===== src/rtl/seqgen.sv =====
// seqgen: parallel-load, MSB-first serial sequence generator with start/busy/done handshake.
// Optional SEQGEN_REPEAT_EN adds a repeat_i input that replays the captured pattern without a gap.
module seqgen #(
    parameter int WIDTH = 15,
    parameter int LEN_W = 4
) (
    input  logic             CLK,
    input  logic             RST,
    input  logic             start,
    input  logic [WIDTH-1:0] data,
    input  logic [LEN_W-1:0] len,
`ifdef SEQGEN_REPEAT_EN
    input  logic             repeat_i,
`endif
    output logic             x,
    output logic             valid,
    output logic             busy,
    output logic             done
);

    typedef enum logic [1:0] {
        IDLE  = 2'd0,
        SHIFT = 2'd1,
        DONE  = 2'd2
    } state_t;

    localparam logic [LEN_W-1:0] WMAX = LEN_W'(WIDTH);

    state_t             state_q, state_d;
    logic [WIDTH-1:0]   shreg_q, shreg_d;
    logic [LEN_W-1:0]   cnt_q,   cnt_d;
    logic [LEN_W-1:0]   eff_m1;
`ifdef SEQGEN_REPEAT_EN
    logic [WIDTH-1:0]   pat_q,   pat_d;
    logic [LEN_W-1:0]   rld_q,   rld_d;
`endif

    // Zero or oversize length means "send the whole register".
    always_comb begin
        if (len == '0 || len > WMAX) begin
            eff_m1 = WMAX - LEN_W'(1);
        end else begin
            eff_m1 = len - LEN_W'(1);
        end
    end

    always_ff @(posedge CLK or negedge RST) begin
        if (!RST) begin
            state_q <= IDLE;
            shreg_q <= '0;
            cnt_q   <= '0;
`ifdef SEQGEN_REPEAT_EN
            pat_q   <= '0;
            rld_q   <= '0;
`endif
        end else begin
            state_q <= state_d;
            shreg_q <= shreg_d;
            cnt_q   <= cnt_d;
`ifdef SEQGEN_REPEAT_EN
            pat_q   <= pat_d;
            rld_q   <= rld_d;
`endif
        end
    end

    always_comb begin
        state_d = state_q;
        shreg_d = shreg_q;
        cnt_d   = cnt_q;
`ifdef SEQGEN_REPEAT_EN
        pat_d   = pat_q;
        rld_d   = rld_q;
`endif
        case (state_q)
            IDLE: begin
                if (start) begin
                    shreg_d = data;
                    cnt_d   = eff_m1;
                    state_d = SHIFT;
`ifdef SEQGEN_REPEAT_EN
                    pat_d   = data;
                    rld_d   = eff_m1;
`endif
                end
            end
            SHIFT: begin
                if (cnt_q != '0) begin
                    shreg_d = shreg_q << 1;
                    cnt_d   = cnt_q - LEN_W'(1);
                end else begin
`ifdef SEQGEN_REPEAT_EN
                    if (repeat_i) begin
                        shreg_d = pat_q;
                        cnt_d   = rld_q;
                    end else begin
                        state_d = DONE;
                    end
`else
                    state_d = DONE;
`endif
                end
            end
            DONE:    state_d = IDLE;
            default: state_d = IDLE;
        endcase
    end

    // Outputs decode only registered state, so reset clears them without waiting for an edge.
    always_comb begin
        x     = 1'b0;
        valid = 1'b0;
        busy  = 1'b0;
        done  = 1'b0;
        case (state_q)
            SHIFT: begin
                x     = shreg_q[WIDTH-1];
                valid = 1'b1;
                busy  = 1'b1;
            end
            DONE: begin
                done  = 1'b1;
                busy  = 1'b1;
            end
            default: ;
        endcase
    end

endmodule


===== config.mk =====
export PLATFORM = ihp-sg13g2
export DESIGN_NAME = seqgen
export DESIGN_NICKNAME = d
export VERILOG_FILES = /design/src/rtl/seqgen.sv
export SDC_FILE = /design/constraint.sdc
export NUM_CORES = 1
export LEC_CHECK = 0
export BUFFER_PORTS_ARGS = -buffer_cell sg13g2_buf_2
export CORE_UTILIZATION = 36
export DETAILED_ROUTE_END_ITERATION = 6
export GPL_TIMING_DRIVEN = 0
export HOLD_SLACK_MARGIN = 0.02
export PLACE_DENSITY_LB_ADDON = 0.08
export SLEW_MARGIN = 0
export SYNTH_ARGS = -nofsm -noshare
export SYNTH_HDL_FRONTEND = slang
export SYNTH_SLANG_ARGS = --single-unit

===== constraint.sdc =====
create_clock -name CLK -period 1.4 [get_ports CLK]
set_input_delay 0.28 -clock CLK [delete_from_list [all_inputs] [get_ports CLK]]
set_output_delay 0.28 -clock CLK [all_outputs]
set_load 0.02 [all_outputs]

# After elaboration in Yosys (flattened, before gate mapping)
# Cells that the tools add are included.
dict set report word_totals {
  reg_bits 21
  inputBits 22
  output_inout_bits 4
  word_cells 31
}
dict set report op_classes {
  add_sub_neg 2
  n_eq_ne 5
  muxes 14
  reduce_logical 7
}
# op n
set op_table {}
lappend op_table {{$mux W15} 2}
lappend op_table {{$pmux W15 S2} 1}
lappend op_table {{$mux W4} 3}
lappend op_table {{$pmux W4 S2} 1}
lappend op_table {{$sub A4 B1 Y4 const B} 2}
lappend op_table {{$ne A2 B2 Y1 const B} 3}
lappend op_table {{$logic_not A4 Y1} 1}
lappend op_table {{$mux W1} 4}
lappend op_table {{$mux W2} 2}
lappend op_table {{$pmux W2 S2} 1}
lappend op_table {{$reduce_bool A4 Y1} 1}
lappend op_table {{$reduce_and A3 Y1} 1}
lappend op_table {{$eq A2 B1 Y1 const B} 1}
lappend op_table {{$eq A2 B2 Y1 const B} 1}
lappend op_table {{$logic_not A2 Y1} 1}
lappend op_table {{$reduce_and A2 Y1} 1}
lappend op_table {{$reduce_bool A2 Y1} 1}
lappend op_table {{$reduce_or A2 Y1} 1}

# Depth between registers and ports, before layout
# Gate-level depths: netlist (run 1).
dict set report depth {
  ltp_word 4
  depth_mapped 7
  depth_no_buf 5
}

# Worst setup path after synthesis (run 1)
# Ideal clock, no wire load.
dict set report synth_path {
  path_kind {input port to flip-flop}
  startpoint {input port start}
  endpoint {register shreg_q[10]}
  setup_time_ns 0.122
  arrival_ns 0.920
  required_time_ns 1.278
  setup_slack_ns 0.358
  stages 6
  n_path_buf 1
  cell_sequence {nor2b_1 -> nor2b_2 -> nor2b_2 -> inv_4 -> buf_16 -> mux2_1}
}
dict set report synth_between {
  elab_chain_cells 2
}
# item line_no
set synth_lines {}
lappend synth_lines {{start: declaration} 9} ;# input logic start,
lappend synth_lines {{$ne A2 B2 Y1 (no line)} -}
lappend synth_lines {{$reduce_and A3 Y1 (no line)} -}
lappend synth_lines {{end signal: assignment} 58} ;# shreg_q <= shreg_d;
lappend synth_lines {{end: declaration} 30} ;# logic [WIDTH-1:0] shreg_q, shreg_d;
# Every way passes these cells.
# A chain may end at the register's enable or synchronous reset.

# Worst setup path after layout (run 1)
dict set report layout_path {
  startpoint {register state_q[1]}
  endpoint {output port busy}
}
dict set report layout_between {
  elab_chain_cells 3
  elab_cells_between_ends 4
  classes_between {2 x eq/ne; 1 x mux; 1 x reduce/logical}
}
# item line_no
set layout_lines {}
lappend layout_lines {{start: declaration} 29} ;# state_t state_q, state_d;
lappend layout_lines {{start signal: assignment} 57} ;# state_q <= state_d;
lappend layout_lines {{$eq A2 B1 Y1 or $eq A2 B2 Y1 (tied branches)} 115} ;# case (state_q)
lappend layout_lines {{$reduce_or A2 Y1 (no line) (*)} -}
lappend layout_lines {{$mux W1 (*)} 115}
lappend layout_lines {{end: declaration} 17} ;# output logic busy,
# Mark *: on every way between the ends. The rest lies on a longest branch, timed or not.

==> metrics.cfg, run 1 <==
[die]
rows=19
io-pin-count=26
die_y_um=110
coreArea_sq_mm=0.00534
start_util_pct=37.9
dieWidth_um=110
tapCellCount=0
die_area_sq_mm=0.0121

[timing]
slew_headroom_pct=90.2
hold_viol=0
timing.final.ws_setup_ns=0.0893
period_minus_slack_ns=1.31
setup_viol_count_final=0
drv_fanout=0
min_period_over_period_pct=93.6
fin_skew_ns=0.00276
slew_viol_final=0
worst-slew-pin-transition_ns=0.245
max_freq_mhz=763

[clock_tree]
cts_sinks=21
cts_tree=done
post_cts.repair.setup_buffers=0
cts_root_buffer=buf_4
clk_latency_ns=0.19
cts_buffers=5
path_clk_slew_ns=0.04
clk_path_buf_depth=2
ctsHoldBuffers=0
cts.htree.levels=2

[detailed_routing]
dr.pass1.iters=4
metal2Wirelength_um=1710
viasPerCell=5.77
drcViolationCount=0
route.antenna.remaining_nets=0
wl_per_cell_um=24.9
metal4WireLength_um=14
vias=779
drt_iter0_drc=45
wl_metal3_um=1630
finalWirelength_um=3360

[setup_path]
cp-startpoint=state_q[1]
critical_path_class=register to primary output
path_cells=nand2b_1 -> buf_4 -> buf_4 -> inv_1 -> buf_4 -> or2_1 -> buf_2
cp_slowest_cell=dfrbpq_1
start_kind=register
required_ns=1.12
rr_startpoint=state_q[0]
worst-path-stages=7
reg2reg_slack_ns=0.10
crit_path_max_fanout=8
cp.arrival_ns=1.03
end_kind=primary output
crit_path_frequent_cell=buf_4
slowest_delay_ns=0.20
worst-path-buf-inv=5
reg2reg_depth=9
cp_top_family=buffers and inverters

[flow_run]
timing.max_cap.violations=0

[placed_design]
hpwlAfterDp_um=2610
pre_cts_slack_ns=-0.111
dpl-instance-area_sq_mm=0.00231
port_buffers=25
place.gp.congestion=0.467

[power_and_ir_drop]
power.leakage_uw=0.198
cellPowerDensity_mw_per_mm2=1190
max-vdd-ir-drop_mv=5.63
total_power_uw=2860

[logic_synthesis]
synth_seq_cells=21
synth.most_common_cell=mux2_1
synth_top_cell_by_area=dfrbpq_1
synth_warnings=1
synth_top_cells_by_count=mux2_1 (22), dfrbpq_1 (21), nor2b_1 (7), o21ai_1 (7), mux2_2 (6)
ys.flop_type=dfrbpq_1
synth_top_area_share_pct=50.9
synth.area.top_cells=dfrbpq_1 (51%), mux2_1 (20%), mux2_2 (5.9%)
syn_inst=94
syn_area_sq_mm=0.00202
synth_cell_types=24
syn_nets=116
avgSynthCellArea_sq_um=21.5
seq_area_frac_synth_pct=50.9

[worst_hold_path]
hold_class=primary input to register
worstHoldPathCells=3
hold_start=data[0]

[finish]
nNetsFinal=156
drive_gt1_share_pct=33.3
final_area_sq_mm=0.00241
antenna_cells=0
synthToLayoutAreaGrowth_pct=19.3

[grt]
grt_pass1_vias=917
grt_pass1_wl_um=5310
grt_overflow=0
grt_max_degree=9
antenna_found_initial=0
grt_usage_pct=4.12

[status]
status=complete, no violations

==> layout by cell type, fill, tap and decap left out, drive strengths merged <==
| master | Yosys | final |
|---|---|---|
| a21o | 2 | 2 |
| a21oi | 5 | 5 |
| a221oi | 1 | 1 |
| and2 | 1 | 1 |
| and3 | 1 | 1 |
| buf | 3 | 41 |
| dfrbpq | 21 | 21 |
| inv | 4 | 7 |
| mux2 | 28 | 28 |
| nand2 | 3 | 3 |
| nand2b | 1 | 1 |
| nand3 | 1 | 1 |
| nor2b | 9 | 9 |
| nor3 | 3 | 3 |
| o21ai | 7 | 7 |
| or2 | 2 | 2 |
| xnor2 | 1 | 1 |
| xor2 | 1 | 1 |
==> kinds of logic (layout without fill, tap and decap cells) <==
family / Yosys count / count (layout) / share of synthesized area, %
mux: 28 / 28 / 25.7
xor+xnor: 2 / 2 / 1.43
compound gates: 15 / 15 / 7.35
simple gates: 21 / 21 / 10.0
buf+inv: 7 / 48 / 4.66
flops: 21 / 21 / 50.9
==> routing by layer <==
layer	share of wire, %	global-route usage (%)
Metal2	51	9.15
Metal3	49	7.49
Metal4	0.42	0
Metal5	0	0
==> path summary, 6_finish.rpt <==
check,to
setup / recovery,busy
hold / removal,shreg_q[0]
setup reg to reg,shreg_q[8]
hold reg to reg,shreg_q[0]
max in group asynchronous,shreg_q[3]
min in group asynchronous,shreg_q[4]
==> through the flow <==
stage,TNS (ns),util (%),hold slack (ns),std cells
after floorplan,0,-,0.272,94
after CTS,0,45.0,0.250,135
after global placement,0,42.1,0.288,119
final,0,45.2,0.257,135
after global routing,-0.00949,45.2,0.246,135
after detailed placement,-0.787,43.2,0.295,127
==> power breakdown <==
group	switching, uW	internal [uW]
clock	137	138
combinational	444	780
sequential	117	1250
==> sequential cells by signal, summed over array words and instances, names as in the netlist <==
| name | count |
|---|---|
| cnt_q | 4 |
| shreg_q | 15 |
| state_q | 2 |
==> area by class of cell <==
class / instances / area, sq um
Fill cell: 321 / 2930
Sequential cell: 21 / 1030
Multi-Input combinational cell: 66 / 900
Timing Repair Buffer: 33 / 301
Clock buffer: 5 / 72.6
Buffer: 3 / 67.1
Inverter: 4 / 27.2
Clock inverter: 3 / 16.3
==> repair_timing <==
action	CTS	global route
setup endpoints to repair	10	9
resized for setup	3	2
gates cloned	0	0
==> worst min-delay path: cells and delay by family <==
family                 cells  cell delay [ns]
and+or+nand+nor            1             0.03
AOI/OAI and AO/OA          1             0.04
buffers and inverters      1             0.06
Power figures use the tool's default switching activity.
==> run 2: changes to the inputs <==
Settings changed: SETUP_SLACK_MARGIN set to 0.4.
==> run 2 against run 1 <==
  * Core utilization increased by 5.8 points
  * Non-clock buffer count grew 15
  * Count of clock-buffer cells in the layout is the same
  * Highest routed layer unchanged
  * Final cell count up 11%
==> metrics.cfg, run 2 (synthesized netlist as in run 1, its figures left out) <==
[status]
status=complete, no violations

[timing]
slew_headroom_pct=90.5  ; +0.31 points
fin_skew_ns=0.00193  ; -0.000831 ns
slew_viol_final=0  ; unchanged
min_period_over_period_pct=84.8  ; -8.8 points
tns_ns=0  ; unchanged
setup_viol_count_final=0  ; unchanged
worst-slew-pin-transition_ns=0.237  ; -0.00771 ns
hold_viol=0  ; unchanged
period_minus_slack_ns=1.19  ; -0.123 ns
timing.final.ws_setup_ns=0.212  ; +0.123 ns
grt_setup_unrepaired=true
max_freq_mhz=842  ; +10%
drv_fanout=0  ; unchanged

[clock_tree]
path_clk_slew_ns=0.04  ; about the same
cts_buffers=5  ; unchanged
cts.htree.levels=2  ; unchanged
ctsHoldBuffers=0  ; unchanged
clk_path_buf_depth=2  ; unchanged
cts_root_buffer=buf_4
clk_latency_ns=0.19  ; about the same
cts_sinks=21  ; unchanged
cts_tree=done

[worst_hold_path]
min_to=shreg_q[0]
worstHoldPathCells=3  ; unchanged
hold_class=primary input to register
hold_start=data[0]

[setup_path]
crit_path_frequent_cell=buf_8
start_kind=register
reg2reg_slack_ns=0.29  ; +0.19 ns
critical_path_class=register to primary output
worstReg2RegEnd=shreg_q[13]
cp_slowest_cell=dfrbpq_2
required_ns=1.12  ; about the same
rr_startpoint=state_q[1]
crit_path_max_fanout=4  ; -4
reg2reg_depth=9  ; unchanged
cp.arrival_ns=0.91  ; -0.12 ns
slowest_delay_ns=0.19  ; about the same
path_cells=nand2b_1 -> buf_8 -> buf_16 -> inv_8 -> buf_8 -> and2_1 -> buf_8
end_kind=primary output
cp-startpoint=state_q[1]

[detailed_routing]
route.antenna.remaining_nets=0  ; unchanged
finalWirelength_um=3520  ; +4.9%
drt_iter0_drc=25  ; -44%
metal4WireLength_um=2  ; -86%
viasPerCell=5.51  ; -4.5%
drcViolationCount=0  ; unchanged
dr.pass1.iters=2  ; -2
metal2Wirelength_um=1860  ; +8.8%
wl_per_cell_um=23.5  ; -5.6%
wl_metal3_um=1660  ; +1.5%
vias=827  ; +6.2%

[die]
coreArea_sq_mm=0.00534  ; unchanged
io-pin-count=26  ; unchanged
tapCellCount=0  ; unchanged
die_y_um=110  ; unchanged
rows=19  ; unchanged
start_util_pct=37.9  ; unchanged
die_area_sq_mm=0.0121  ; unchanged
dieWidth_um=110  ; unchanged

[finish]
final_core_util_pct=51.0  ; +5.8 points
final_cell_mix=buf_2 (25), mux2_1 (22), dfrbpq_1 (19)
fillers=313  ; -2.5%
synthToLayoutAreaGrowth_pct=34.7
instances_no_fill=150  ; +11%
layout_commonest_cell=buf_2
nNetsFinal=171  ; +9.6%
ff_latch_area_sq_mm=0.00103  ; +0.35%
reg_top3=shreg_q: 15 flops, cnt_q: 4 flops, state_q: 2 flops
largest_reg_flops=15  ; unchanged
drive_gt1_share_pct=38.0  ; +4.7 points
multi_input_area_sq_um=913  ; +1.4%
largest_register=shreg_q
antenna_cells=0  ; unchanged

[placed_design]
port_buffers=25  ; unchanged
dpl.cell_count=127  ; unchanged
pre_cts_slack_ns=-0.0849  ; +0.0265 ns
hpwlAfterDp_um=2550  ; -2.4%
place.gp.congestion=0.471  ; +0.83%

[grt]
antenna_found_initial=0  ; unchanged
grtUsagemetal4_pct=0  ; unchanged
grt_overflow=0  ; unchanged
grt_pass1_wl_um=5590  ; +5.3%
top_usage_layer=Metal2
grt_pass1_vias=888  ; -3.2%
use_metal3_pct=7.10  ; -0.38 points
gr-usage-metal2_pct=10.2  ; +1.0 points
grt_max_degree=9  ; unchanged
grt_usage_pct=4.23  ; +0.11 points

[flow_run]
timing.max_cap.violations=0  ; unchanged

[power_and_ir_drop]
total_power_uw=3360  ; +17%
cellPowerDensity_mw_per_mm2=1230  ; +3.9%
power.leakage_uw=0.184  ; -7.2%
max-vdd-ir-drop_mv=10.4  ; +85%

==> run 2: cell types whose count changed in the layout (fill, tap and decap cells not counted), moves of 2 or more <==
cell / delta
buf_1: +9
buf_8: +7
buf_16: +2
buf_4: -2
dfrbpq_1: -2
dfrbpq_2: +2
nor2b_1: -2
nor2b_2: +2
==> run 2: power breakdown <==
| part | total, uW | switching, uW | internal, uW |
|---|---|---|---|
| Clock | 273 | 135 | 138 |
| Sequential | 1370 | 116 | 1250 |
| Combinational | 1720 | 554 | 1170 |
| Total | 3360 | 804 | 2550 |
==> run 2: worst max-delay path by stage <==
stage / to / slack (ns) / cells past startpoint
after floorplan: shreg_q[10] / 0.38 / 6
after global placement: shreg_q[8] / 0.22 / 7
after detailed placement: shreg_q[13] / -0.08 / 9
after CTS: x / 0.21 / 7
after global routing: x / 0.16 / 7
final: x / 0.21 / 7
==> run 2: critical path: cells and delay by family (launching register included) <==
kind,cells,cell delay (ns)
flip-flops,1,0.19
AND/OR/NAND/NOR,2,0.20
buffers and inverters,5,0.32
==> run 2: final cells by class <==
class                   count  share of cell area [%]
flip-flops and latches     21                    37.9
plain buffers               3                    3.06
multi-input cells          66                    33.5
inverters                   4                    1.46
clock buffers               5                    2.66
clock inverters             3                   0.599
repair buffers             48                    20.8
==> run 2: stage by stage <==
step                      cell area [sq um]  hold WS, ns
final                                  2730        0.270
after detailed placement               2310        0.291
after floorplan                        2030        0.272
after CTS                              2660        0.257
after global routing                   2730        0.279
after global placement                 2250        0.287
==> run 2: what timing repair did <==
item | CTS | global route
setup buffers | 11 | 4
setup endpoints to repair | 23 | 22
gates resized for setup | 25 | 7
pin swaps | 2 | 1
==> run 2: per-layer routing <==
layer	vias up	share of wire [%]
Metal2	366	53
Metal3	2	47
Metal1	459	-
Metal5	-	0
Metal4	0	0.057
==> run 3: changes to the inputs <==
Clock period 1.4 ns to 1.11 ns, I/O delays scaled along.
==> run 3 against run 2 <==
  * The run now ends with setup timing unresolved
  * Largest cell class unchanged
  * Final cell count down 1.3%
  * Largest power group unchanged
  * Clock power increased by 27%
  * Count of clock-buffer cells in the layout unchanged
  * Via count decreased by 0.12%
  * Sequential share of layout area rose by 0.27 points
==> metrics.cfg, run 3 (synthesized netlist as in run 1, its figures left out) <==
[flow_run]
timing.max_cap.violations=0  ; unchanged

[detailed_routing]
finalWirelength_um=3660  ; +3.8%
drcViolationCount=0  ; unchanged
vias=826  ; -0.12%
dr.pass1.iters=4  ; +2
route.antenna.remaining_nets=0  ; unchanged
drt_iter0_drc=87  ; +250%
viasPerCell=5.58  ; +1.2%
wl_per_cell_um=24.7  ; +5.2%

[power_and_ir_drop]
switching_power_uw=1020  ; +27%
p_seq_share_pct=40.9  ; +0.2 points
pwr-share-clk_pct=8.2  ; about the same
power.leakage_uw=0.186  ; +1.6%
switching_share_pct=24.3  ; +0.32 points
power.internal_uw=3200  ; +25%
max-vdd-ir-drop_mv=12.6  ; +20%
cellPowerDensity_mw_per_mm2=1560  ; +26%
comb_power_share_pct=50.9  ; -0.3 points

[grt]
grt_pass1_wl_um=5910  ; +5.7%
grt_pass1_vias=935  ; +5.3%
grt_usage_pct=4.57  ; +0.34 points
grt_overflow=0  ; unchanged
antenna_found_initial=0  ; unchanged
grt_max_degree=9  ; unchanged

[timing]
setup_viol_count_final=9  ; +9
slew_viol_final=0  ; unchanged
min_period_over_period_pct=102
whs_ns=0.202  ; -0.0686 ns
worst-slew-pin-transition_ns=0.235  ; -0.00167 ns
max_freq_mhz=879
fin_skew_ns=0.00368  ; +0.00176 ns
hold_viol=0  ; unchanged
timing.final.ws_setup_ns=-0.0271  ; -0.239 ns
tns_ns=-0.104  ; -0.104 ns
period_minus_slack_ns=1.14
drv_fanout=0  ; unchanged
grt_setup_unrepaired=true
slew_headroom_pct=90.6  ; about the same

[clock_tree]
clk_path_buf_depth=2  ; unchanged
cts.htree.levels=2  ; unchanged
cts_root_buffer=buf_4
clk_latency_ns=0.19  ; about the same
path_clk_slew_ns=0.04  ; about the same
cts_sinks=21  ; unchanged
cts_tree=done
cts_buffers=5  ; unchanged

[setup_path]
cp_slowest_cell=dfrbpq_2
slowest_delay_ns=0.19  ; about the same
end_kind=primary output
path_cells=nand2b_1 -> buf_8 -> buf_16 -> inv_8 -> buf_8 -> and2_1 -> buf_8
crit_path_frequent_cell=buf_8
crit_path_max_fanout=4  ; unchanged
critical_path_class=register to primary output
cp.arrival_ns=0.92  ; about the same
start_kind=register
required_ns=0.89  ; -0.23 ns

[placed_design]
dpl.cell_count=127  ; unchanged
place.gp.congestion=0.461  ; -2.3%
hpwlAfterDp_um=2670  ; +5.0%
pre_cts_slack_ns=-0.400  ; -0.315 ns
port_buffers=25  ; unchanged

[die]
dieWidth_um=110  ; unchanged
coreArea_sq_mm=0.00534  ; unchanged
start_util_pct=37.9  ; unchanged
die_y_um=110  ; unchanged
die_area_sq_mm=0.0121  ; unchanged
tapCellCount=0  ; unchanged
io-pin-count=26  ; unchanged
rows=19  ; unchanged

[finish]
fillers=305  ; -2.6%
final_cell_mix=buf_2 (25), mux2_1 (22), dfrbpq_1 (18)
reg_top3=shreg_q: 15 flops, cnt_q: 4 flops, state_q: 2 flops
nNetsFinal=169  ; -1.2%
antenna_cells=0  ; unchanged
instances_no_fill=148  ; -1.3%
largest_register=shreg_q
drive_gt1_share_pct=39.2  ; +1.2 points
largest_reg_flops=15  ; unchanged
final_core_util_pct=50.7  ; -0.27 points
synthToLayoutAreaGrowth_pct=34.0
layout_commonest_cell=buf_2

[status]
failed_checks=setup timing
status=finished with violations

[worst_hold_path]
hold_class=primary input to register

run 3: changes by cell type in the layout (fill, tap and decap cells not counted), sizes merged:
cell	previous run	this run
buf	56	54
run 3: final cells by class:
| class | count | area [sq um] | area share (%) |
|---|---|---|---|
| Inverter | 4 | 39.9 | 1.47 |
| Clock buffer | 5 | 72.6 | 2.68 |
| Buffer | 3 | 78.0 | 2.88 |
| Sequential cell | 21 | 1030 | 38.2 |
| Multi-Input combinational cell | 66 | 918 | 33.9 |
| Clock inverter | 3 | 16.3 | 0.602 |
| Timing Repair Buffer | 46 | 552 | 20.3 |
run 3: stage by stage:
step / cell area (sq um) / total power (uW)
4_1_cts: 2660 / 4170
3_5_place_dp: 2320 / 3280
3_3_place_gp: 2260 / 3200
2_1_floorplan: 2030 / 2940
6_report: 2710 / 4220
5_1_grt: 2710 / 4450
run 3: power groups by stage:
stage	Sequential (uW)	Combinational [uW]	Clock, uW
after detailed placement	1740	1540	0
after global placement	1740	1460	0
after global routing	1770	2300	386
after floorplan	1690	1250	0
final	1730	2150	347
after CTS	1730	2070	359
run 3: path summary, 6_finish.rpt:
| kind | startpoint | to | slack (ns) | cells after the start |
|---|---|---|---|---|
| min in group asynchronous | RST | state_q[1] | 0.33 | 2 |
| max in group asynchronous | RST | shreg_q[13] | 0.47 | 3 |
| max | state_q[1] | x | -0.03 | 7 |
| max reg2reg | state_q[1] | shreg_q[12] | -0.02 | 9 |
| min | data[0] | shreg_q[0] | 0.20 | 3 |
| min reg2reg | shreg_q[0] | shreg_q[0] | 0.30 | 2 |
run 3: layer usage:
| metal | track usage, % | vias up | routed length, um |
|---|---|---|---|
| Metal5 | 0 | - | 0 |
| Metal4 | 0 | 0 | 56 |
| Metal3 | 7.37 | 10 | 1590 |
| Metal2 | 11.4 | 357 | 2010 |
| Metal1 | - | 459 | - |
run 3: repair_timing:
action                     CTS  global route
setup endpoints to repair   25            25
hold buffers                 0             0
pin swaps                    2             2
setup buffers               10             3
resized for setup           24             6
run 3: worst max-delay path, delay by kind of cell (launching register included):
| kind | cells | cell delay (ns) |
|---|---|---|
| DFF | 1 | 0.19 |
| buffers and inverters | 5 | 0.32 |
| and+or+nand+nor | 2 | 0.20 |
